The PDK used here is IHP SG13G2 with a modified .lib file: the timing, capacitance and power values were changed, while the .lef, .gds and wire RC files are unchanged. All results below are for the modified .lib, and differ from what the original PDK gives.

File: src/rtl/pong_engine.sv
// pong_engine: frame-stepped Pong game logic driven by an external raster position.
// Optional feature macro PONG_MISS_DETECT_EN enables miss detection, lives and game over.
module pong_engine #(
    parameter int SCREEN_W       = 640,
    parameter int SCREEN_H       = 480,
    parameter int BALL_SIZE      = 16,
    parameter int PADDLE_W       = 112,
    parameter int PADDLE_STEP    = 64,
    parameter int PADDLE_Y       = 432,
    parameter int HITS_PER_LEVEL = 8,
    parameter int SPEED_MAX      = 4,
    parameter int LIVES          = 3
) (
    input  logic       clk,
    input  logic       Reset,
    input  logic       left,
    input  logic       right,
    input  logic       serve,
    input  logic [9:0] CounterX,
    input  logic [8:0] CounterY,
    input  logic       inDisplayArea,
    output logic       vga_R,
    output logic       vga_G,
    output logic       vga_B,
    output logic [7:0] oLed,
    output logic       game_over
);
    typedef enum logic [2:0] {
        IDLE  = 3'd0,
        SERVE = 3'd1,
        PLAY  = 3'd2,
        MISS  = 3'd3,
        OVER  = 3'd4
    } state_t;

    localparam logic [9:0]  BALL_X_MAX  = 10'(SCREEN_W - BALL_SIZE);
    localparam logic [8:0]  BALL_Y_MAX  = 9'(SCREEN_H - BALL_SIZE);
    localparam logic [9:0]  PAD_MAX     = 10'(SCREEN_W - PADDLE_W);
    localparam logic [9:0]  PAD_CTR     = 10'((SCREEN_W - PADDLE_W) / 2);
    localparam logic [9:0]  PAD_STEP    = 10'(PADDLE_STEP);
    localparam logic [10:0] PAD_W       = 11'(PADDLE_W);
    localparam logic [9:0]  PAD_Y0      = 10'(PADDLE_Y);
    localparam logic [9:0]  PAD_Y1      = 10'(PADDLE_Y + 16);
    localparam logic [9:0]  SERVE_X     = 10'((SCREEN_W - BALL_SIZE) / 2);
    localparam logic [8:0]  SERVE_Y     = 9'd64;
    localparam logic [8:0]  TICK_Y      = 9'(SCREEN_H + 20);
    localparam logic [10:0] BORDER_X_HI = 11'(SCREEN_W - 8);
    localparam logic [9:0]  BORDER_Y_HI = 10'(SCREEN_H - 8);
    localparam logic [10:0] BALL_W      = 11'(BALL_SIZE);
    localparam logic [9:0]  BALL_H      = 10'(BALL_SIZE);
    localparam logic [10:0] HALF_W      = 11'(BALL_SIZE / 2);
    localparam logic [9:0]  HALF_H      = 10'(BALL_SIZE / 2);

    state_t      state_r, stateNext_s;
    logic [9:0]  paddleX_r, ballX_r, ballXNext_s;
    logic [8:0]  ballY_r, ballYNext_s;
    logic        dirX_r, dirY_r, dirXNext_s, dirYNext_s;
    logic [3:0]  speed_r;
    logic [7:0]  lives_r, oLedNext_s;
    logic        ignoreTick_r, frameTick_s, tickValid_s, missEvent_s;
    logic        colL_r, colR_r, colT_r, colB_r, hitPaddle_r;
    logic [10:0] px_s, bx_s, sumX_s, padSum_s;
    logic [9:0]  py_s, by_s, sumY_s;
    logic        isBorder_s, isPaddle_s, isBall_s, solid_s;
    logic        atLeft_s, atRight_s, atTop_s, atBot_s;

    function automatic logic [3:0] speedFor(input logic [7:0] hits);
        int lvl;
        lvl = 1 + int'(hits) / HITS_PER_LEVEL;
        if (lvl > SPEED_MAX) begin
            lvl = SPEED_MAX;
        end else begin
            lvl = lvl;
        end
        return 4'(lvl);
    endfunction

    assign frameTick_s = (CounterX == 10'd0) && (CounterY == TICK_Y);
    assign tickValid_s = frameTick_s && !ignoreTick_r;

    assign px_s = {1'b0, CounterX};
    assign py_s = {1'b0, CounterY};
    assign bx_s = {1'b0, ballX_r};
    assign by_s = {1'b0, ballY_r};

    assign isBorder_s = (px_s < 11'd8) || (px_s >= BORDER_X_HI) || (py_s < 10'd8) || (py_s >= BORDER_Y_HI);
    assign isPaddle_s = (px_s >= {1'b0, paddleX_r}) && (px_s < {1'b0, paddleX_r} + PAD_W) &&
                        (py_s >= PAD_Y0) && (py_s < PAD_Y1);
    assign isBall_s   = (px_s >= bx_s) && (px_s < bx_s + BALL_W) && (py_s >= by_s) && (py_s < by_s + BALL_H);
    assign solid_s    = isBorder_s || isPaddle_s;
    assign atLeft_s   = (px_s == bx_s) && (py_s == by_s + HALF_H);
    assign atRight_s  = (px_s == bx_s + BALL_W - 11'd1) && (py_s == by_s + HALF_H);
    assign atTop_s    = (px_s == bx_s + HALF_W) && (py_s == by_s);
    assign atBot_s    = (px_s == bx_s + HALF_W) && (py_s == by_s + BALL_H - 10'd1);

`ifdef PONG_MISS_DETECT_EN
    logic hitFloor_r;

    // Bottom-wall contact of the ball's lower midpoint, latched over one frame
    always_ff @(posedge clk or negedge Reset) begin
        if (!Reset) begin
            hitFloor_r <= 1'b0;
        end else if (frameTick_s) begin
            hitFloor_r <= 1'b0;
        end else if (inDisplayArea) begin
            hitFloor_r <= hitFloor_r | (atBot_s & (py_s >= BORDER_Y_HI));
        end
    end

    assign missEvent_s = (state_r == PLAY) && tickValid_s && hitFloor_r && !hitPaddle_r;
`else
    assign missEvent_s = 1'b0;
`endif

    // Edge-collision flags, accumulated during the raster and cleared each frame
    always_ff @(posedge clk or negedge Reset) begin
        if (!Reset) begin
            colL_r      <= 1'b0;
            colR_r      <= 1'b0;
            colT_r      <= 1'b0;
            colB_r      <= 1'b0;
            hitPaddle_r <= 1'b0;
        end else if (frameTick_s) begin
            colL_r      <= 1'b0;
            colR_r      <= 1'b0;
            colT_r      <= 1'b0;
            colB_r      <= 1'b0;
            hitPaddle_r <= 1'b0;
        end else if (inDisplayArea) begin
            colL_r      <= colL_r | (atLeft_s & solid_s);
            colR_r      <= colR_r | (atRight_s & solid_s);
            colT_r      <= colT_r | (atTop_s & solid_s);
            colB_r      <= colB_r | (atBot_s & solid_s);
            hitPaddle_r <= hitPaddle_r | (atBot_s & isPaddle_s);
        end
    end

    // Game state register
    always_ff @(posedge clk or negedge Reset) begin
        if (!Reset) begin
            state_r <= IDLE;
        end else begin
            state_r <= stateNext_s;
        end
    end

    // Next-state logic; button transitions act immediately, frame transitions on the tick
    always_comb begin
        stateNext_s = state_r;
        case (state_r)
            IDLE:  stateNext_s = SERVE;
            SERVE: stateNext_s = serve ? PLAY : SERVE;
            PLAY:  stateNext_s = missEvent_s ? MISS : PLAY;
            MISS: begin
                if (tickValid_s) begin
                    stateNext_s = (lives_r != 8'd0) ? SERVE : OVER;
                end else begin
                    stateNext_s = MISS;
                end
            end
            OVER:    stateNext_s = serve ? SERVE : OVER;
            default: stateNext_s = IDLE;
        endcase
    end

    // Score, lives, speed, game-over flag and the post-reset tick mask
    always_comb begin
        oLedNext_s = oLed;
        if ((state_r == PLAY) && tickValid_s && hitPaddle_r && (oLed != 8'd255)) begin
            oLedNext_s = oLed + 8'd1;
        end else if ((state_r == OVER) && serve) begin
            oLedNext_s = 8'd0;
        end else begin
            oLedNext_s = oLed;
        end
    end

    always_ff @(posedge clk or negedge Reset) begin
        if (!Reset) begin
            oLed         <= 8'd0;
            lives_r      <= 8'(LIVES);
            speed_r      <= 4'd1;
            game_over    <= 1'b0;
            ignoreTick_r <= 1'b1;
        end else begin
            oLed      <= oLedNext_s;
            game_over <= (stateNext_s == OVER);
            if (frameTick_s) begin
                ignoreTick_r <= 1'b0;
            end
            if (missEvent_s && (lives_r != 8'd0)) begin
                lives_r <= lives_r - 8'd1;
            end else if ((state_r == OVER) && serve) begin
                lives_r <= 8'(LIVES);
            end
            if (state_r == SERVE) begin
                speed_r <= 4'd1;
            end else if ((state_r == PLAY) && tickValid_s) begin
                speed_r <= speedFor(oLedNext_s);
            end
        end
    end

    // Next ball position: single-side contact turns the ball away, two-side contact freezes the axis
    always_comb begin
        dirXNext_s  = dirX_r;
        dirYNext_s  = dirY_r;
        ballXNext_s = ballX_r;
        ballYNext_s = ballY_r;
        sumX_s      = bx_s + {7'd0, speed_r};
        sumY_s      = by_s + {6'd0, speed_r};
        if (colL_r && colR_r) begin
            ballXNext_s = ballX_r;
        end else begin
            if (colL_r) begin
                dirXNext_s = 1'b1;
            end else if (colR_r) begin
                dirXNext_s = 1'b0;
            end else begin
                dirXNext_s = dirX_r;
            end
            if (dirXNext_s) begin
                ballXNext_s = (sumX_s > {1'b0, BALL_X_MAX}) ? BALL_X_MAX : sumX_s[9:0];
            end else begin
                ballXNext_s = (bx_s < {7'd0, speed_r}) ? 10'd0 : ballX_r - {6'd0, speed_r};
            end
        end
        if (colT_r && colB_r) begin
            ballYNext_s = ballY_r;
        end else begin
            if (colT_r) begin
                dirYNext_s = 1'b1;
            end else if (colB_r) begin
                dirYNext_s = 1'b0;
            end else begin
                dirYNext_s = dirY_r;
            end
            if (dirYNext_s) begin
                ballYNext_s = (sumY_s > {1'b0, BALL_Y_MAX}) ? BALL_Y_MAX : sumY_s[8:0];
            end else begin
                ballYNext_s = (by_s < {6'd0, speed_r}) ? 9'd0 : ballY_r - {5'd0, speed_r};
            end
        end
    end

    // Ball register: parked at the serve spot until play starts
    always_ff @(posedge clk or negedge Reset) begin
        if (!Reset) begin
            ballX_r <= SERVE_X;
            ballY_r <= SERVE_Y;
            dirX_r  <= 1'b1;
            dirY_r  <= 1'b1;
        end else if ((state_r == SERVE) || (state_r == IDLE)) begin
            ballX_r <= SERVE_X;
            ballY_r <= SERVE_Y;
            dirX_r  <= 1'b1;
            dirY_r  <= 1'b1;
        end else if ((state_r == PLAY) && tickValid_s) begin
            ballX_r <= ballXNext_s;
            ballY_r <= ballYNext_s;
            dirX_r  <= dirXNext_s;
            dirY_r  <= dirYNext_s;
        end
    end

    assign padSum_s = {1'b0, paddleX_r} + {1'b0, PAD_STEP};

    // Paddle movement with clamping; simultaneous left and right cancel
    always_ff @(posedge clk or negedge Reset) begin
        if (!Reset) begin
            paddleX_r <= PAD_CTR;
        end else if (left && !right) begin
            paddleX_r <= (paddleX_r < PAD_STEP) ? 10'd0 : paddleX_r - PAD_STEP;
        end else if (right && !left) begin
            paddleX_r <= (padSum_s > {1'b0, PAD_MAX}) ? PAD_MAX : padSum_s[9:0];
        end
    end

    // Registered pixel colour: border white, ball yellow, paddle blue
    always_ff @(posedge clk or negedge Reset) begin
        if (!Reset) begin
            vga_R <= 1'b0;
            vga_G <= 1'b0;
            vga_B <= 1'b0;
        end else begin
            vga_R <= inDisplayArea & (isBorder_s | isBall_s);
            vga_G <= inDisplayArea & (isBorder_s | isBall_s);
            vga_B <= inDisplayArea & (isBorder_s | isPaddle_s);
        end
    end
endmodule

File: config.mk
export PLATFORM = ihp-sg13g2
export DESIGN_NAME = pong_engine
export DESIGN_NICKNAME = d
export VERILOG_FILES = /design/src/rtl/pong_engine.sv
export SDC_FILE = /design/constraint.sdc
export NUM_CORES = 1
export LEC_CHECK = 0
export ABC_AREA = 1
export BUFFER_PORTS_ARGS = -buffer_cell sg13g2_buf_4
export CAP_MARGIN = 20
export CORE_MARGIN = 22
export CORE_UTILIZATION = 68
export CTS_CLUSTER_DIAMETER = 40
export DETAILED_ROUTE_END_ITERATION = 12
export LIB_FILES = /design/modified/sg13g2_stdcell_typ_1p20V_25C.lib
export PLACE_DENSITY = 0.95
export SLEW_MARGIN = 20
export SYNTH_ARGS = -nofsm -noshare
export SYNTH_HDL_FRONTEND = slang
export SYNTH_SLANG_ARGS = --single-unit
export TNS_END_PERCENT = 50
File: constraint.sdc
create_clock -name clk -period 3.8 [get_ports clk]
set_input_delay 0.38 -clock clk [delete_from_list [all_inputs] [get_ports clk]]
set_output_delay 0.38 -clock clk [all_outputs]
set_load 0.02 [all_outputs]
File: ihp-sg13g2_excerpts/config.mk
# Some lines of ihp-sg13g2/config.mk
# A value set with ?= is a default, which the design's own settings replace.
export DONT_USE_CELLS += \
sg13g2_lgcp_1 \
sg13g2_sighold \
sg13g2_slgcp_1 \
sg13g2_dfrbp_2
export IO_PLACER_V ?= Metal2
export IO_PLACER_H ?= Metal3
export MIN_ROUTING_LAYER    ?= Metal2
export MAX_ROUTING_LAYER    ?= Metal5
File: ihp-sg13g2_excerpts/tech.lef
# Some lines of ihp-sg13g2/lef/sg13g2_tech.lef
LAYER Metal2
  TYPE ROUTING ;
  DIRECTION VERTICAL ;
  PITCH 0.48 ;
  WIDTH 0.20 ;
END Metal2
LAYER Metal3
  TYPE ROUTING ;
  DIRECTION HORIZONTAL ;
  PITCH 0.42 ;
  WIDTH 0.20 ;
END Metal3
LAYER Metal4
  TYPE ROUTING ;
  DIRECTION VERTICAL ;
  PITCH 0.48 ;
  WIDTH 0.20 ;
END Metal4
LAYER Metal5
  TYPE ROUTING ;
  DIRECTION HORIZONTAL ;
  PITCH 0.42 ;
  WIDTH 0.20 ;
END Metal5
# Some lines of ihp-sg13g2/lef/sg13g2_stdcell.lef
SITE CoreSite
  CLASS CORE ;
  SIZE 0.48 BY 3.78 ;
END CoreSite
File: ihp-sg13g2_excerpts/setRC.tcl
# Some lines of ihp-sg13g2/setRC.tcl
# Resistance in kohm and capacitance in pF, per um of wire. Final timing uses extracted values instead.
set_layer_rc -layer Metal2 -resistance 2.53519E-03 -capacitance 1.69121E-04
set_layer_rc -layer Metal3 -resistance 1.54329E-03 -capacitance 1.82832E-04
set_layer_rc -layer Metal4 -resistance 6.31424E-04 -capacitance 1.66454E-04
set_layer_rc -layer Metal5 -resistance 6.84051E-04 -capacitance 8.57431E-05
set_wire_rc -signal -resistance 2.07259E-03 -capacitance 1.73072E-04
set_wire_rc -clock -resistance 2.48603E-03 -capacitance 1.44812E-04
File: ihp-sg13g2_excerpts/modified/cells.lib
/* Modified .lib (not the original IHP SG13G2 values) */
/* An excerpt, not the whole library; the values are the modified ones that the flow read. It holds,
   for a selection of cell families, the type with the most total area after synthesis of the first
   run. Some cells of the worst setup path after synthesis of the first run are included. Delay
   tables are given for some arcs of that path, cut to the rows and columns near its slews and
   loads. Of an arc's conditions, only those that set its delay on the path are kept. Further tables
   are examples, with their first few index points only. Other cells, attributes and tables are
   omitted. */
/* /design/modified/sg13g2_stdcell_typ_1p20V_25C.lib (modified) */
library (sg13g2_stdcell_typ_1p20V_25C) {
  delay_model : table_lookup;
  capacitive_load_unit (1,pf);
  leakage_power_unit : "1pW";
  time_unit : "1ns";
  voltage_unit : "1V";
  nom_voltage : 1.2;
  power_lut_template (POWER_7x7ds1) {
    variable_1 : input_transition_time;
    variable_2 : total_output_net_capacitance;
  }
  lu_table_template (TIMING_DELAY_7x7ds1) {
    variable_1 : input_net_transition;
    variable_2 : total_output_net_capacitance;
  }
  power_lut_template (passive_POWER_7x1ds1) {
    variable_1 : input_transition_time;
  }
  cell (sg13g2_a21o_1) {
    area : 12.7008;
    pin (X) {
      direction : "output";
      function : "((A1*A2)+B1)";
      timing () {
        related_pin : "B1";
        timing_sense : positive_unate;
        timing_type : combinational;
        when : "(A1 * !A2)";
        cell_fall (TIMING_DELAY_7x7ds1) {
          index_1 ("0.0186, 0.0966, 0.174");
          index_2 ("0.001, 0.0234");
          values ( \
            "0.115379, 0.198084", \
            "0.156864, 0.240045", \
            "0.187082, 0.272207" \
          );
        }
      }
    }
    pin (A1) {
      direction : "input";
      capacitance : 0.00331545;
    }
    pin (A2) {
      direction : "input";
      capacitance : 0.00342495;
    }
    pin (B1) {
      direction : "input";
      capacitance : 0.00321059;
    }
  }
  cell (sg13g2_a21oi_1) {
    area : 9.072;
    cell_leakage_power : 52.6594;
    pin (Y) {
      direction : "output";
      function : "!((A1*A2)+B1)";
    }
    pin (A1) {
      direction : "input";
      capacitance : 0.00367698;
    }
    pin (A2) {
      direction : "input";
      capacitance : 0.00372038;
    }
    pin (B1) {
      direction : "input";
      capacitance : 0.00351151;
    }
  }
  cell (sg13g2_and2_1) {
    area : 9.072;
    cell_leakage_power : 105.96;
    pin (X) {
      direction : "output";
      function : "(A*B)";
      timing () {
        related_pin : "A";
        timing_sense : positive_unate;
        timing_type : combinational;
        cell_rise (TIMING_DELAY_7x7ds1) {
          index_1 ("0.0186, 0.0966, 0.174");
          index_2 ("0.001, 0.0234");
          values ( \
            "0.0895016, 0.182361", \
            "0.132958, 0.227131", \
            "0.161475, 0.256763" \
          );
        }
      }
    }
    pin (A) {
      direction : "input";
      capacitance : 0.00272054;
    }
    pin (B) {
      direction : "input";
      capacitance : 0.00271365;
    }
  }
  cell (sg13g2_buf_2) {
    area : 9.072;
    pin (X) {
      direction : "output";
      function : "A";
      timing () {
        related_pin : "A";
        timing_sense : positive_unate;
        timing_type : combinational;
        cell_fall (TIMING_DELAY_7x7ds1) {
          index_1 ("0.0186, 0.0966");
          index_2 ("0.001, 0.0468, 0.078");
          values ( \
            "0.0567744, 0.113988, 0.146667", \
            "0.0905157, 0.148939, 0.181696" \
          );
        }
      }
    }
    pin (A) {
      direction : "input";
      capacitance : 0.00220018;
    }
  }
  cell (sg13g2_buf_8) {
    area : 23.5872;
    cell_leakage_power : 353.272;
    pin (X) {
      direction : "output";
      function : "A";
    }
    pin (A) {
      direction : "input";
      capacitance : 0.00719526;
    }
  }
  cell (sg13g2_dfrbpq_1) {
    area : 48.9888;
    cell_leakage_power : 377.782;
    pin (Q) {
      direction : "output";
      function : "IQ";
      timing () {
        related_pin : "CLK";
        timing_sense : non_unate;
        timing_type : rising_edge;
        cell_rise (TIMING_DELAY_7x7ds1) {
          index_1 ("0.0186, 0.0966");
          index_2 ("0.001, 0.0234, 0.039");
          values ( \
            "0.189138, 0.268083, 0.320495", \
            "0.234598, 0.314239, 0.366792" \
          );
        }
      }
    }
    pin (CLK) {
      direction : "input";
      capacitance : 0.00299125;
      internal_power () {
        rise_power (passive_POWER_7x1ds1) {
          index_1 ("0.0186, 0.0966, 0.174");
          values ( \
            "0.00695948, 0.00671611, 0.00673275" \
          );
        }
      }
    }
    pin (D) {
      direction : "input";
      capacitance : 0.00153319;
    }
    pin (RESET_B) {
      direction : "input";
      capacitance : 0.00549359;
    }
    ff (IQ,IQN) {
      clear : "RESET_B'";
      clocked_on : "CLK";
      next_state : "D";
    }
  }
  cell (sg13g2_inv_1) {
    area : 5.4432;
    cell_leakage_power : 35.2818;
    pin (Y) {
      direction : "output";
      function : "!(A)";
    }
    pin (A) {
      direction : "input";
      capacitance : 0.00346961;
    }
  }
  cell (sg13g2_inv_4) {
    area : 10.8864;
    pin (Y) {
      direction : "output";
      function : "!(A)";
      timing () {
        related_pin : "A";
        timing_sense : negative_unate;
        timing_type : combinational;
        cell_rise (TIMING_DELAY_7x7ds1) {
          index_1 ("0.0186, 0.0966, 0.174");
          index_2 ("0.001, 0.0936, 0.156");
          values ( \
            "0.0245637, 0.124082, 0.18789", \
            "0.045667, 0.186431, 0.252708", \
            "0.0558172, 0.2357, 0.309942" \
          );
        }
      }
    }
    pin (A) {
      direction : "input";
      capacitance : 0.0135775;
    }
  }
  cell (sg13g2_nand2_1) {
    area : 7.2576;
    cell_leakage_power : 42.2477;
    pin (Y) {
      direction : "output";
      function : "!(A*B)";
    }
    pin (A) {
      direction : "input";
      capacitance : 0.0032611;
    }
    pin (B) {
      direction : "input";
      capacitance : 0.00336528;
    }
  }
  cell (sg13g2_nand2_2) {
    area : 10.8864;
    pin (Y) {
      direction : "output";
      function : "!(A*B)";
      timing () {
        related_pin : "A";
        timing_sense : negative_unate;
        timing_type : combinational;
        cell_fall (TIMING_DELAY_7x7ds1) {
          index_1 ("0.0966, 0.174");
          index_2 ("0.001, 0.0468");
          values ( \
            "0.0822425, 0.287106", \
            "0.102176, 0.347875" \
          );
        }
      }
    }
    pin (A) {
      direction : "input";
      capacitance : 0.00631853;
    }
    pin (B) {
      direction : "input";
      capacitance : 0.00645584;
    }
  }
  cell (sg13g2_nor2_1) {
    area : 7.2576;
    cell_leakage_power : 51.4126;
    pin (Y) {
      direction : "output";
      function : "!(A+B)";
      internal_power () {
        related_pin : "B";
        rise_power (POWER_7x7ds1) {
          index_1 ("0.0186, 0.0966");
          index_2 ("0.001, 0.0234, 0.039");
          values ( \
            "0.00143851, 0.00170757, 0.00170918", \
            "0.00138479, 0.00154445, 0.00156732" \
          );
        }
      }
    }
    pin (A) {
      direction : "input";
      capacitance : 0.00316231;
    }
    pin (B) {
      direction : "input";
      capacitance : 0.00303582;
    }
  }
  cell (sg13g2_nor3_1) {
    area : 9.072;
    pin (Y) {
      direction : "output";
      function : "!(A+B+C)";
      timing () {
        related_pin : "B";
        timing_sense : negative_unate;
        timing_type : combinational;
        cell_rise (TIMING_DELAY_7x7ds1) {
          index_1 ("0.0186, 0.0966");
          index_2 ("0.001, 0.0234, 0.039");
          values ( \
            "0.102, 0.386336, 0.581908", \
            "0.137971, 0.427418, 0.623517" \
          );
        }
      }
    }
    pin (A) {
      direction : "input";
      capacitance : 0.00313142;
    }
    pin (B) {
      direction : "input";
      capacitance : 0.00314315;
    }
    pin (C) {
      direction : "input";
      capacitance : 0.00301471;
    }
  }
  cell (sg13g2_o21ai_1) {
    area : 9.072;
    cell_leakage_power : 55.7216;
    pin (Y) {
      direction : "output";
      function : "!((A1+A2)*B1)";
      timing () {
        related_pin : "B1";
        timing_sense : negative_unate;
        timing_type : combinational;
        when : "(!A1 * A2)";
        cell_rise (TIMING_DELAY_7x7ds1) {
          index_1 ("0.0186, 0.0966");
          index_2 ("0.001, 0.0234");
          values ( \
            "0.0251628, 0.0997085", \
            "0.0479923, 0.141366" \
          );
        }
      }
      internal_power () {
        related_pin : "B1";
        rise_power (POWER_7x7ds1) {
          index_1 ("0.0186, 0.0966");
          index_2 ("0.001, 0.0234, 0.039");
          values ( \
            "0.00172614, 0.00224959, 0.00224182", \
            "0.00156982, 0.00200902, 0.00204874" \
          );
        }
      }
    }
    pin (A1) {
      direction : "input";
      capacitance : 0.00300068;
    }
    pin (A2) {
      direction : "input";
      capacitance : 0.00297313;
    }
    pin (B1) {
      direction : "input";
      capacitance : 0.00285657;
    }
  }
  cell (sg13g2_xnor2_1) {
    area : 14.5152;
    cell_leakage_power : 149.971;
    pin (Y) {
      direction : "output";
      function : "!(A^B)";
      timing () {
        related_pin : "A";
        timing_sense : non_unate;
        timing_type : combinational;
        cell_rise (TIMING_DELAY_7x7ds1) {
          index_1 ("0.0186, 0.0966");
          index_2 ("0.001, 0.0234, 0.039");
          values ( \
            "0.0821381, 0.281487, 0.417284", \
            "0.123726, 0.33006, 0.466407" \
          );
        }
      }
    }
    pin (A) {
      direction : "input";
      capacitance : 0.00708346;
    }
    pin (B) {
      direction : "input";
      capacitance : 0.00641127;
    }
  }
}
# results with the modified .lib
* Word-level counts from Yosys, hierarchy flattened
Cells that the tools add are included.
** Storage, ports and cells
- Register bits after elaboration :: 55
- Output and inout bits :: 12
- Logic and storage cells :: 165
** Operators by class
- Add/sub/neg operators :: 15
- Order comparisons :: 19
- Equality and inequality tests :: 15
- Muxes and demuxes :: 47
- Bitwise logic cells :: 14
- Reduce and logical (&&, ||, !) cells :: 37
** Operators with widths (number)
- two-way mux 10 bit :: 10
- two-way mux 9 bit :: 6
- adder 10 x 7 -> 11 bit (second input constant) :: 2
- == test 10 x 11 -> 1 bit :: 2
- > comparator 11 x 10 -> 1 bit (second input constant) :: 2
- < comparator 10 x 11 -> 1 bit :: 2
- two-way mux 1 bit :: 22
- == test 9 x 10 -> 1 bit :: 2
- greater-or-equal comparator 10 bit :: 2
- logical AND 1 bit :: 20
- greater-or-equal comparator 9 bit (second input constant) :: 2
- two-way mux 8 bit :: 2
- one-hot mux 3 bit (5 select lines) :: 1
- two-way mux 4 bit :: 3
- adder 10 x 4 -> 11 bit :: 1
- adder 10 x 4 -> 11 bit (second input constant) :: 1
- adder 10 x 5 -> 11 bit (second input constant) :: 1
- subtractor 11 x 1 -> 11 bit (second input constant) :: 1
- adder 9 x 4 -> 10 bit :: 1
- adder 9 x 4 -> 10 bit (second input constant) :: 1
- adder 9 x 5 -> 10 bit (second input constant) :: 1
- == test 10 bit :: 1
- greater-or-equal comparator 10 bit (second input constant) :: 1
- > comparator 10 x 9 -> 1 bit (second input constant) :: 1
- other kinds (32) :: 59

* Logic depth before layout (Yosys ltp)
Gate-level depths: netlist of the first run.
- Word-level depth :: 12
- Mapped depth :: 19

* Least setup slack after synthesis of the first run
Ideal clock, no wire load.
- Kind :: in2reg
- From :: input CounterX[6]
- To :: register ballX_r[0]
- Library setup time :: 158 ps
- Arrival time :: 2075 ps
- Required time :: 3642 ps
- Setup slack :: 1567 ps
- Cell stages on the path :: 12
- Cells stage by stage :: buf_2 > nor3_1 > nor2b_2 > inv_1 > nor3_2 > nand2_2 > inv_4 > a21oi_2 > nor2_2 > nand2_1 > a21o_1 > o21ai_1
** On the way
- Word-level cells in the longest chain between the ends :: 6
** Ends and longest elaborated chain
- from (decl) :: RTL line 19 : input logic [9:0] CounterX,
- zero test 10 bit :: RTL line 78 : assign frameTick_s = (CounterX == 10'd0) && (CounterY == TICK_Y);
- logical AND 1 bit :: RTL line 78
- logical AND 1 bit :: RTL line 79 : assign tickValid_s = frameTick_s && !ignoreTick_r;
- logical AND 1 bit :: RTL line 258 : end else if ((state_r == PLAY) && tickValid_s) begin
- nonzero test 2 bit (no source line)
- AND reduction 2 bit (no source line)
- to (signal assigned) :: RTL line 259 : ballX_r <= ballXNext_s;
- to (decl) :: RTL line 55 : logic [9:0] paddleX_r, ballX_r, ballXNext_s;
Every way passes these cells.
A chain may end at the register's enable or synchronous reset.

* Worst setup path after layout of the first run
- From :: register speed_r[0]
- To :: register ballX_r[0]
** On the way
- Word-level cells in the longest chain between the ends :: 7
- Elaborated cells on any way between the ends :: 10
- Classes of those cells :: 2 x add/sub; 2 x order compare; 6 x mux
** Ends and longest elaborated chain
- from (decl) :: RTL line 58 : logic [3:0] speed_r;
- from (signal assigned) :: RTL line 199 : speed_r <= speedFor(oLedNext_s);
- adder 10 x 4 -> 11 bit :: RTL line 210 : sumX_s = bx_s + {7'd0, speed_r};
- > comparator 11 x 10 -> 1 bit :: RTL line 223 : ballXNext_s = (sumX_s > {1'b0, BALL_X_MAX}) ? BALL_X_MAX : sumX_s[9:0];
- two-way mux 10 bit :: RTL line 223
- two-way mux 10 bit (*) :: RTL line 222 : if (dirXNext_s) begin
- two-way mux 10 bit (*) :: RTL line 212 : if (colL_r && colR_r) begin
- two-way mux 10 bit (*) :: RTL line 258
- two-way mux 10 bit (*) :: RTL line 253 : end else if ((state_r == SERVE) || (state_r == IDLE)) begin
Every way passes the cells marked *; elsewhere a longest branch is shown, timed or not. The select of a mux whose other input is x is not followed.

* Use of the excerpt's cells after synthesis of the first run
** Cells by type
- dfrbpq_1 :: number 49, total area 2400.5 um^2
- o21ai_1 :: number 179, total area 1623.9 um^2
- nor2_1 :: number 133, total area 965.3 um^2
- nand2_1 :: number 104, total area 754.8 um^2
- inv_1 :: number 136, total area 740.3 um^2
- xnor2_1 :: number 29, total area 420.9 um^2
- nor3_1 :: number 24, total area 217.7 um^2
- a21oi_1 :: number 22, total area 199.6 um^2
- nand2_2 :: number 14, total area 152.4 um^2
- buf_8 :: number 6, total area 141.5 um^2
- buf_2 :: number 13, total area 117.9 um^2
- and2_1 :: number 9, total area 81.6 um^2
- a21o_1 :: number 4, total area 50.8 um^2
- inv_4 :: number 4, total area 43.5 um^2
- other types (19) :: number 135, total area 1482.1 um^2
- total :: number 861, total area 9392.8 um^2

* Cell delays on the worst setup path before layout of the first run
Ideal clock, no wire load.
** Start of the path
- Kind :: in2reg
- Arrival at the input port :: 0.3800 ns
** Arcs
- buf_2 :: pins A->X, edges fall->fall, input slew 0.0000 ns, fanout 6, load capacitance 0.0238 pF, cell delay 0.0770 ns
- nor3_1 :: pins B->Y, edges fall->rise, input slew 0.0449 ns, fanout 1, load capacitance 0.0028 pF, cell delay 0.1375 ns
- nor2b_2 :: pins B_N->Y, edges rise->rise, input slew 0.1119 ns, fanout 4, load capacitance 0.0136 pF, cell delay 0.2273 ns
- inv_1 :: pins A->Y, edges rise->fall, input slew 0.1206 ns, fanout 2, load capacitance 0.0092 pF, cell delay 0.1090 ns
- nor3_2 :: pins B->Y, edges fall->rise, input slew 0.0776 ns, fanout 1, load capacitance 0.0064 pF, cell delay 0.1543 ns
- nand2_2 :: pins A->Y, edges rise->fall, input slew 0.1248 ns, fanout 2, load capacitance 0.0163 pF, cell delay 0.1628 ns
- inv_4 :: pins A->Y, edges fall->rise, input slew 0.1287 ns, fanout 4, load capacitance 0.0162 pF, cell delay 0.0756 ns
- a21oi_2 :: pins A1->Y, edges rise->fall, input slew 0.0620 ns, fanout 8, load capacitance 0.0284 pF, cell delay 0.1466 ns
- nor2_2 :: pins B->Y, edges fall->rise, input slew 0.1328 ns, fanout 10, load capacitance 0.0338 pF, cell delay 0.2558 ns
- nand2_1 :: pins A->Y, edges rise->fall, input slew 0.2378 ns, fanout 1, load capacitance 0.0031 pF, cell delay 0.1476 ns
- a21o_1 :: pins B1->X, edges fall->fall, input slew 0.1122 ns, fanout 1, load capacitance 0.0028 pF, cell delay 0.1696 ns
- o21ai_1 :: pins B1->Y, edges fall->rise, input slew 0.0364 ns, fanout 1, load capacitance 0.0015 pF, cell delay 0.0322 ns
** At the end point
- Arrival time :: 2.0754 ns
- Required time :: 3.6420 ns
- Setup slack :: 1.5666 ns

# results with the modified .lib
==> impl_metrics.json, run 1 <==
{
  "hold_path_class": "primary input to register",
  "routed_wl_um": 18560,
  "start_util": 0.7072,
  "tightest_slew_ns": 0.4890,
  "fp.dieW_um": 161.5,
  "via_count": 5507,
  "ys_types": 33,
  "path_max_fanout": 7,
  "ant_nets": 0,
  "firstDrtPassIters": 5,
  "synth_flop_cell": "dfrbpq_1",
  "gr-total-overflow": 0,
  "cts_hold_buffers": 0,
  "yosys_warnings": 1,
  "arrival_ns": 2.80,
  "ir_worst_vdd_uv": 3742,
  "postCtsSetupBuffers": 0,
  "cap_violations": 0,
  "fmax_mhz": 364.1,
  "status": "finished clean",
  "post-route-min-period_ns": 2.746,
  "hold_viol_final": 0,
  "cp-end-kind": "register",
  "wl_per_cell_um": 21.05,
  "syn_area_um2": 9393,
  "gp_congestion": 0.5213,
  "vias_per_cell": 6.244,
  "relSlewSlack": 0.8050,
  "drv_fanout": 0,
  "layout_common_cells": "o21ai_1 (179), inv_1 (136), nor2_1 (133)",
  "antennaDiodeCount": 0,
  "syn2layout_area_growth_pct": 3.245,
  "syn_area_per_cell_um2": 10.91,
  "clockBufferDepth": 2,
  "reg2reg_slack_ns": 1.05,
  "netlist_instances": 861,
  "drc_errors": 0,
  "start_kind": "register",
  "ys_seq_elements": 49,
  "required_ns": 3.86,
  "cts_made_buffers": 9,
  "holdPathStages": 2,
  "fin_crit_sh": 0.7227,
  "worstSetupPathType": "register to register",
  "grt_setup_unrepaired": "false",
  "h-tree-depth": 3,
  "io_pins": 37,
  "finalPower_w": 0.001816,
  "grt_pass1_vias": 5155,
  "io_buffers": 36,
  "tritoncts": "done",
  "root_buffer": "buf_4",
  "ys_seq_area_frac": 0.2556,
  "skew_ns": 0.007089,
  "grt_pass1_wl_um": 30460,
  "drive_above_1_share": 0.1304,
  "cts.sinks": 49,
  "tns_ns": 0,
  "track_usage": 0.09733,
  "setup_violations": 0,
  "grt_max_degree": 9,
  "drv_slew": 0,
  "num_rows": 30,
  "insertion_delay_ns": 0.22,
  "nets": 902,
  "ctsResizeCount": 0,
  "dieArea_um2": 26090,
  "tapCellCount": 0,
  "p_leak_nw": 141.0,
  "fillers": 701,
  "antenna_found_initial": 0,
  "p_per_area_nw_per_um2": 187.3,
  "place_hpwl_um": 15380,
  "reg2regPathDepth": 14,
  "final_common_cell": "o21ai_1",
  "syn_nets": 886,
  "core_um2": 13280,
  "drtIter0Drc": 473,
  "cts.clk_slew.worst_paths_ns": 0.05,
  "chipHeight_um": 161.5
}
-- sequential cells by signal, indices dropped and copies added, names as in the netlist --
register	count
state_r	2
colL_r	1
speed_r	3
hitPaddle_r	1
dirY_r	1
vga_B	1
vga_G	1
paddleX_r	6
oLed	8
ballY_r	9
game_over	1
dirX_r	1
colT_r	1
colB_r	1
ignoreTick_r	1
colR_r	1
ballX_r	10
-- through the flow --
step | utilization | instance area [um2] | hold WS, ns | std cells | worst slack [ns]
finish | 0.7302 | 9698 | 0.3193 | 882 | 1.054
global route | 0.7302 | 9698 | 0.2970 | 882 | 0.7822
CTS | 0.7302 | 9698 | 0.3070 | 882 | 1.070
detailed placement | 0.7127 | 9466 | 0.3718 | 866 | 1.082
global placement | 0.7127 | 9466 | 0.3628 | 866 | 1.233
floorplan | - | 9393 | 0.3438 | 861 | 1.567
-- layout make-up --
class / count / area [um2] / area share
multi-input combinational: 613 / 5534 / 0.5706
sequential: 49 / 2400 / 0.2475
inverter: 154 / 907.2 / 0.09355
timing repair buffer: 50 / 624.2 / 0.06436
clock buffer: 16 / 232.2 / 0.02395
-- synthesized netlist by cell type (6+ instances only) --
cell type,instances,area share
a21oi_1,22,0.021
nor3_1,24,0.023
buf_1,16,0.012
inv_2,12,0.0093
and2_1,9,0.0087
buf_8,6,0.015
o21ai_1,179,0.17
nand2_2,14,0.016
nor2b_1,12,0.012
nor2_2,19,0.022
a22oi_1,8,0.0092
buf_2,13,0.013
xnor2_1,29,0.045
xor2_1,8,0.012
nor3_2,6,0.010
nand2b_1,11,0.011
nand2_1,104,0.080
buf_4,9,0.014
dfrbpq_1,49,0.26
nor2_1,133,0.10
inv_1,136,0.079
nand3_1,10,0.0097
-- critical path: stages, from the launching register on --
cell	delay [ns]
dfrbpq_1	0.39
inv_8	0.07
nand2_2	0.12
o21ai_1	0.24
inv_2	0.08
o21ai_1	0.21
nand2_2	0.27
o21ai_1	0.17
nand2_2	0.17
nor2_2	0.12
nand2_1	0.13
o21ai_1	0.08
o21ai_1	0.27
a21o_1	0.22
o21ai_1	0.04
-- power by group --
part           total, W  switching, W  internal, W
Sequential     0.000624      0.000103     0.000521
Combinational  0.000939      0.000650     0.000289
Clock          0.000253      0.000125     0.000127
Total           0.00182      0.000879     0.000938
-- routing by layer --
layer | part of all wire | routed length [um] | track usage
Metal2 | 0.50 | 9203 | 0.2532
Metal3 | 0.42 | 7827 | 0.1449
Metal4 | 0.081 | 1505 | 0.004384
Metal5 | 0.0015 | 27 | 0
-- cell families after synthesis --
family          after synthesis  share of synthesized area
xor+xnor                     37                    0.05718
buf+inv                     199                     0.1553
flops                        49                     0.2556
simple gates                359                     0.3170
compound gates              217                     0.2150
-- worst paths after layout --
| kind | startpoint | end |
|---|---|---|
| max | speed_r[0] | ballX_r[0] |
| max reg2reg | speed_r[0] | ballX_r[0] |
| min | serve | game_over |
| min reg2reg | dirY_r | dirY_r |
| max in group asynchronous | Reset | oLed[4] |
| min in group asynchronous | Reset | ballX_r[4] |
No activity file was read; power rests on OpenSTA's default activity.
==> run 2, diff against run 1 <==
- ABC_AREA: 1 -> 0
- CORE_UTILIZATION: 68 -> 57
- PLACE_DENSITY: 0.95 -> 0.86
- clock period: 3.8 -> 2.4 ns (I/O delays scaled with it)
# results with the modified .lib
==> impl_metrics.json, run 2 <==
{
  "syn_nets": 868,
  "grt_max_degree": 9,
  "relSlewSlack": 0.8104,
  "final_area_um2": 10880,
  "cts.clk_slew.worst_paths_ns": 0.05,
  "min_from": "serve",
  "layout_common_cells": "buf_1 (126), o21ai_1 (99), nand2_1 (84)",
  "arrival_ns": 2.39,
  "track_usage": 0.09303,
  "hold_path_class": "primary input to register",
  "synth_top_area_cell": "dfrbpq_1",
  "fmax_mhz": 428.8,
  "pwr-share-clk": 0.225,
  "grt_pass1_wl_um": 35140,
  "ys_types": 41,
  "setup_violations": 0,
  "synth_flop_cell": "dfrbpq_1",
  "pwr-share-seq": 0.439,
  "dieArea_um2": 31210,
  "place_area_um2": 10490,
  "yosys_warnings": 1,
  "drtIter0Drc": 409,
  "worstSetupPathType": "register to register",
  "synth_most_common_cell": "o21ai_1",
  "synthTopCellsByCount": "o21ai_1 (99), nand2_1 (84), nor2_1 (76)",
  "ant_nets": 0,
  "via_count": 6217,
  "drive_above_1_share": 0.09130,
  "status": "finished clean",
  "hold_viol_final": 0,
  "reg2regPathDepth": 9,
  "p_per_area_nw_per_um2": 165.3,
  "gr-total-overflow": 0,
  "cp-end-kind": "register",
  "netlist_instances": 843,
  "tightest_slew_ns": 0.4754,
  "num_rows": 34,
  "start_kind": "register",
  "antenna_found_initial": 0,
  "io_buffers": 36,
  "synth.top_cells.by_area": "dfrbpq_1 (24%), o21ai_1 (9.0%), a21oi_1 (6.2%)",
  "p_int_w": 0.001166,
  "required_ns": 2.46,
  "routed_wl_um": 21490,
  "p_switching_w": 0.0006324,
  "reg2reg_slack_ns": 0.07,
  "tapCellCount": 0,
  "holdPathStages": 2,
  "p_comb_frac": 0.336,
  "antennaDiodeCount": 0,
  "place_hpwl_um": 17250,
  "vias_per_cell": 6.600,
  "drv_slew": 0,
  "nets": 962,
  "finalPower_w": 0.001799,
  "start_util": 0.5891,
  "drc_errors": 0,
  "p_leak_nw": 219.2,
  "fp.dieW_um": 176.7,
  "r2r-start": "ballX_r[2]",
  "rr_endpoint": "ballX_r[1]",
  "h-tree-depth": 3,
  "gp_congestion": 0.5044,
  "ir_worst_vdd_uv": 4703,
  "syn2layout_area_growth_pct": 8.520,
  "drv_fanout": 0,
  "min_to": "game_over",
  "path_max_fanout": 8,
  "synth_top_area_share": 0.2393,
  "ys_seq_area_frac": 0.2393,
  "core_um2": 17030,
  "largest_reg_flops": 10,
  "final_common_cell": "buf_1",
  "wl_per_cell_um": 22.82,
  "root_buffer": "buf_4",
  "firstDrtPassIters": 5,
  "ys_seq_elements": 49,
  "syn_area_per_cell_um2": 11.90,
  "p_sw_frac": 0.3516,
  "top_register": "ballX_r",
  "insertion_delay_ns": 0.21,
  "skew_ns": 0.006788,
  "grt_setup_unrepaired": "true",
  "cts.sinks": 49,
  "chipHeight_um": 176.7,
  "cts_hold_buffers": 0,
  "tritoncts": "done",
  "clockBufferDepth": 2,
  "io_pins": 37,
  "cap_violations": 0,
  "top_regs": "ballX_r x10, ballY_r x9, oLed x8",
  "grt_pass1_vias": 5937,
  "cts_made_buffers": 9,
  "syn_area_um2": 10030,
  "post-route-min-period_ns": 2.332,
  "fin_crit_sh": 0.9717
}
[run 2: cell types whose count changed in the layout (fill, tap and decap cells not counted), sizes merged, moves of 45 or more]
cell | before | now
a21oi | 24 | 69
nor2 | 152 | 78
o21ai | 179 | 99
buf | 66 | 189
inv | 154 | 38
[run 2: cells by family (layout without fill, tap and decap cells)]
kind of cell,Yosys count,count (layout),share of synthesized area
mux,8,8,0.01465
buf+inv,128,227,0.1163
simple gates,397,397,0.3537
xor+xnor,30,30,0.04342
flops,49,49,0.2393
compound gates,231,231,0.2326
[run 2: per-layer routing]
layer	global-route usage	wire, um	vias to the layer above
Metal5	0	45	-
Metal4	0.001168	1219	7
Metal3	0.1487	9603	251
Metal2	0.2321	10630	2814
Metal1	-	-	3145
[run 2: worst max-delay path by stage]
| stage | slack (ns) | cells past startpoint | start | endpoint |
|---|---|---|---|---|
| after floorplan | 0.005 | 9 | oLed[0] | speed_r[1] |
| after global routing | -0.07 | 11 | speed_r[2] | ballX_r[1] |
| after global placement | 0.08 | 10 | CounterY[7] | speed_r[1] |
| final | 0.07 | 9 | ballX_r[2] | ballX_r[1] |
| after detailed placement | -0.03 | 12 | CounterY[7] | speed_r[2] |
| after CTS | 0.05 | 8 | speed_r[1] | ballX_r[1] |
[run 2: power groups by stage]
| stage | clock (W) | sequential, W | combinational (W) |
|---|---|---|---|
| after floorplan | 0 | 0.000761 | 0.000484 |
| after global placement | 0 | 0.000797 | 0.000569 |
| after detailed placement | 0 | 0.000799 | 0.000579 |
| after CTS | 0.000415 | 0.000789 | 0.000584 |
| after global routing | 0.000442 | 0.000797 | 0.000676 |
| final | 0.000404 | 0.000790 | 0.000605 |
[run 2: area by class of cell]
cell class	instances	area [um2]
Fill cell	952	6142
Sequential cell	49	2402
Multi-Input combinational cell	666	6505
Clock buffer	16	232.2
Inverter	38	208.7
Timing Repair Buffer	173	1537
[run 2: repair_timing]
| item | 4_1_cts | 5_1_grt |
|---|---|---|
| setup endpoints to repair | 0 | 18 |
| gates resized for setup | 0 | 7 |
| setup buffers | 0 | 15 |
[run 2: through the flow]
step	instances	hold slack (ns)	utilization	setup WS [ns]	setup TNS, ns
after floorplan	843	0.3476	-	0.004848	0
after global placement	911	0.3609	0.6160	0.07708	0
after detailed placement	911	0.3577	0.6160	-0.02718	-0.02754
after CTS	927	0.1934	0.6297	0.05375	0
after global routing	942	0.1964	0.6393	-0.07188	-0.1149
final	942	0.2034	0.6393	0.06801	0
[run 2: critical path, stage by stage (launching register included)]
cell and delay (ns):
dfrbpq_1 0.30, nor2_1 0.29, or2_1 0.30, nor4_2 0.12
or2_1 0.22, a221oi_1 0.28, buf_2 0.18, o21ai_1 0.08
or4_1 0.33, nand3_1 0.10
==> run 3, diff against run 2 <==
- REMOVE_ABC_BUFFERS: unset -> 1
# results with the modified .lib
==> impl_metrics.json, run 3 (synthesis results as in run 2) <==
{
  "setup_violations": 0,
  "start_util": 0.5891,
  "num_rows": 34,
  "ant_nets": 0,
  "layout_common_cells": "buf_1 (120), o21ai_1 (99), nand2_1 (81)",
  "status": "finished clean",
  "hold_path_class": "primary input to register",
  "drv_slew": 0,
  "firstDrtPassIters": 4,
  "largest_reg_flops": 10,
  "fillers": 961,
  "cp-end-kind": "register",
  "gp_congestion": 0.5193,
  "p_comb_frac": 0.331,
  "pwr-share-clk": 0.225,
  "dieArea_um2": 31210,
  "grt_pass1_wl_um": 34660,
  "post-route-min-period_ns": 2.379,
  "track_usage": 0.09262,
  "arrival_ns": 2.44,
  "tritoncts": "done",
  "p_sw_frac": 0.3579,
  "cts_made_buffers": 9,
  "syn2layout_area_growth_pct": 8.827,
  "top_regs": "ballX_r x10, ballY_r x9, oLed x8",
  "gr-total-overflow": 0,
  "drive_above_1_share": 0.1077,
  "p_leak_nw": 219.3,
  "relSlewSlack": 0.8071,
  "io_pins": 37,
  "via_count": 6258,
  "final_area_um2": 10920,
  "metal4_length_um": 1564,
  "required_ns": 2.46,
  "timing.final.ws_setup_ns": 0.02070,
  "fin_util": 0.6411,
  "worstSetupPathType": "register to register",
  "hold_viol_final": 0,
  "grt_setup_unrepaired": "true",
  "wl_per_cell_um": 23.43,
  "h-tree-depth": 3,
  "antennaDiodeCount": 0,
  "crit_chain": "or2_1, a221oi_1, nor4_2, or2_1, a221oi_1, buf_2, o21ai_1, or4_1, nand3_1",
  "core_um2": 17030,
  "cts.clk_slew.worst_paths_ns": 0.05,
  "cp_slowest_cell": "or4_1",
  "path_max_fanout": 8,
  "top_register": "ballX_r",
  "highest-signal-layer": "Metal5",
  "insertion_delay_ns": 0.22,
  "metal2_length_um": 10670,
  "cap_violations": 0,
  "vias_per_cell": 6.672,
  "io_buffers": 36,
  "ir_worst_vdd_uv": 2679,
  "tapCellCount": 0,
  "pwr-share-seq": 0.444,
  "place_ws_ns": -0.01292,
  "crit_family": "simple AND/OR/NAND/NOR gates",
  "drtIter0Drc": 537,
  "cts.sinks": 49,
  "wl_metal3_um": 9707,
  "routed_wl_um": 21980,
  "chipHeight_um": 176.7,
  "max_stage_delay_ns": 0.34,
  "final_cells": 938,
  "clockBufferDepth": 2,
  "drc_errors": 0,
  "drv_fanout": 0,
  "fp.dieW_um": 176.7,
  "nets": 958,
  "final_common_cell": "buf_1",
  "p_int_w": 0.001166,
  "place_hpwl_um": 17270,
  "grt_max_degree": 9,
  "antenna_found_initial": 0,
  "fin_crit_sh": 0.9914,
  "fmax_mhz": 420.3,
  "start_kind": "register",
  "p_per_area_nw_per_um2": 166.4,
  "crit_buf_inv": 1,
  "skew_ns": 0.007453,
  "placed_cells": 906,
  "p_switching_w": 0.0006503,
  "place_area_um2": 10460,
  "tightest_slew_ns": 0.4837,
  "grt_pass1_vias": 5876,
  "root_buffer": "buf_4"
}
-- run 3: cell count changes in the layout (fill, tap and decap cells not counted), sizes merged --
cell	delta
buf	-4
-- run 3: power by group through the flow --
stage / clock [W] / combinational [W] / sequential (W)
2_1_floorplan: 0 / 0.000355 / 0.000831
3_3_place_gp: 0 / 0.000561 / 0.000806
3_5_place_dp: 0 / 0.000577 / 0.000810
4_1_cts: 0.000417 / 0.000580 / 0.000800
5_1_grt: 0.000446 / 0.000662 / 0.000812
6_report: 0.000409 / 0.000602 / 0.000806
-- run 3: layout make-up --
type / count / area, um2 / share of cell area
Clock buffer: 16 / 232.2 / 0.02128
Inverter: 38 / 210.5 / 0.01928
Multi-Input combinational cell: 666 / 6554 / 0.6004
Sequential cell: 49 / 2408 / 0.2206
Timing Repair Buffer: 169 / 1511 / 0.1385
-- run 3: final timing paths --
check                      startpoint          to  slack [ns]  cells past startpoint
setup / recovery           ballX_r[1]  ballX_r[1]        0.02                      9
hold / removal                  serve   game_over        0.20                      2
setup reg to reg           ballX_r[1]  ballX_r[1]        0.02                      9
hold reg to reg               oLed[2]     oLed[2]        0.40                      1
max in group asynchronous       Reset  ballX_r[4]        1.50                      4
min in group asynchronous       Reset  ballY_r[4]        0.24                      1
-- run 3: per-stage QoR --
step                hold slack, ns  total power, W  setup TNS [ns]
floorplan                   0.3179        0.001186         -0.6071
global placement            0.3712        0.001367               0
detailed placement          0.3846        0.001387        -0.02228
CTS                         0.1864        0.001797               0
global route                0.1837        0.001921        -0.09016
finish                      0.1999        0.001817               0
-- run 3: repair_timing --
item	CTS	global route
hold buffers	0	0
setup buffers	0	16
gates resized for setup	0	20
endpoints found under the setup margin	0	22
-- run 3: metal layers --
| layer | vias to the layer above | GRT usage |
|---|---|---|
| Metal4 | 7 | 0.003066 |
| Metal3 | 300 | 0.1465 |
| Metal2 | 2807 | 0.2312 |
| Metal5 | - | 0 |
| Metal1 | 3144 | - |
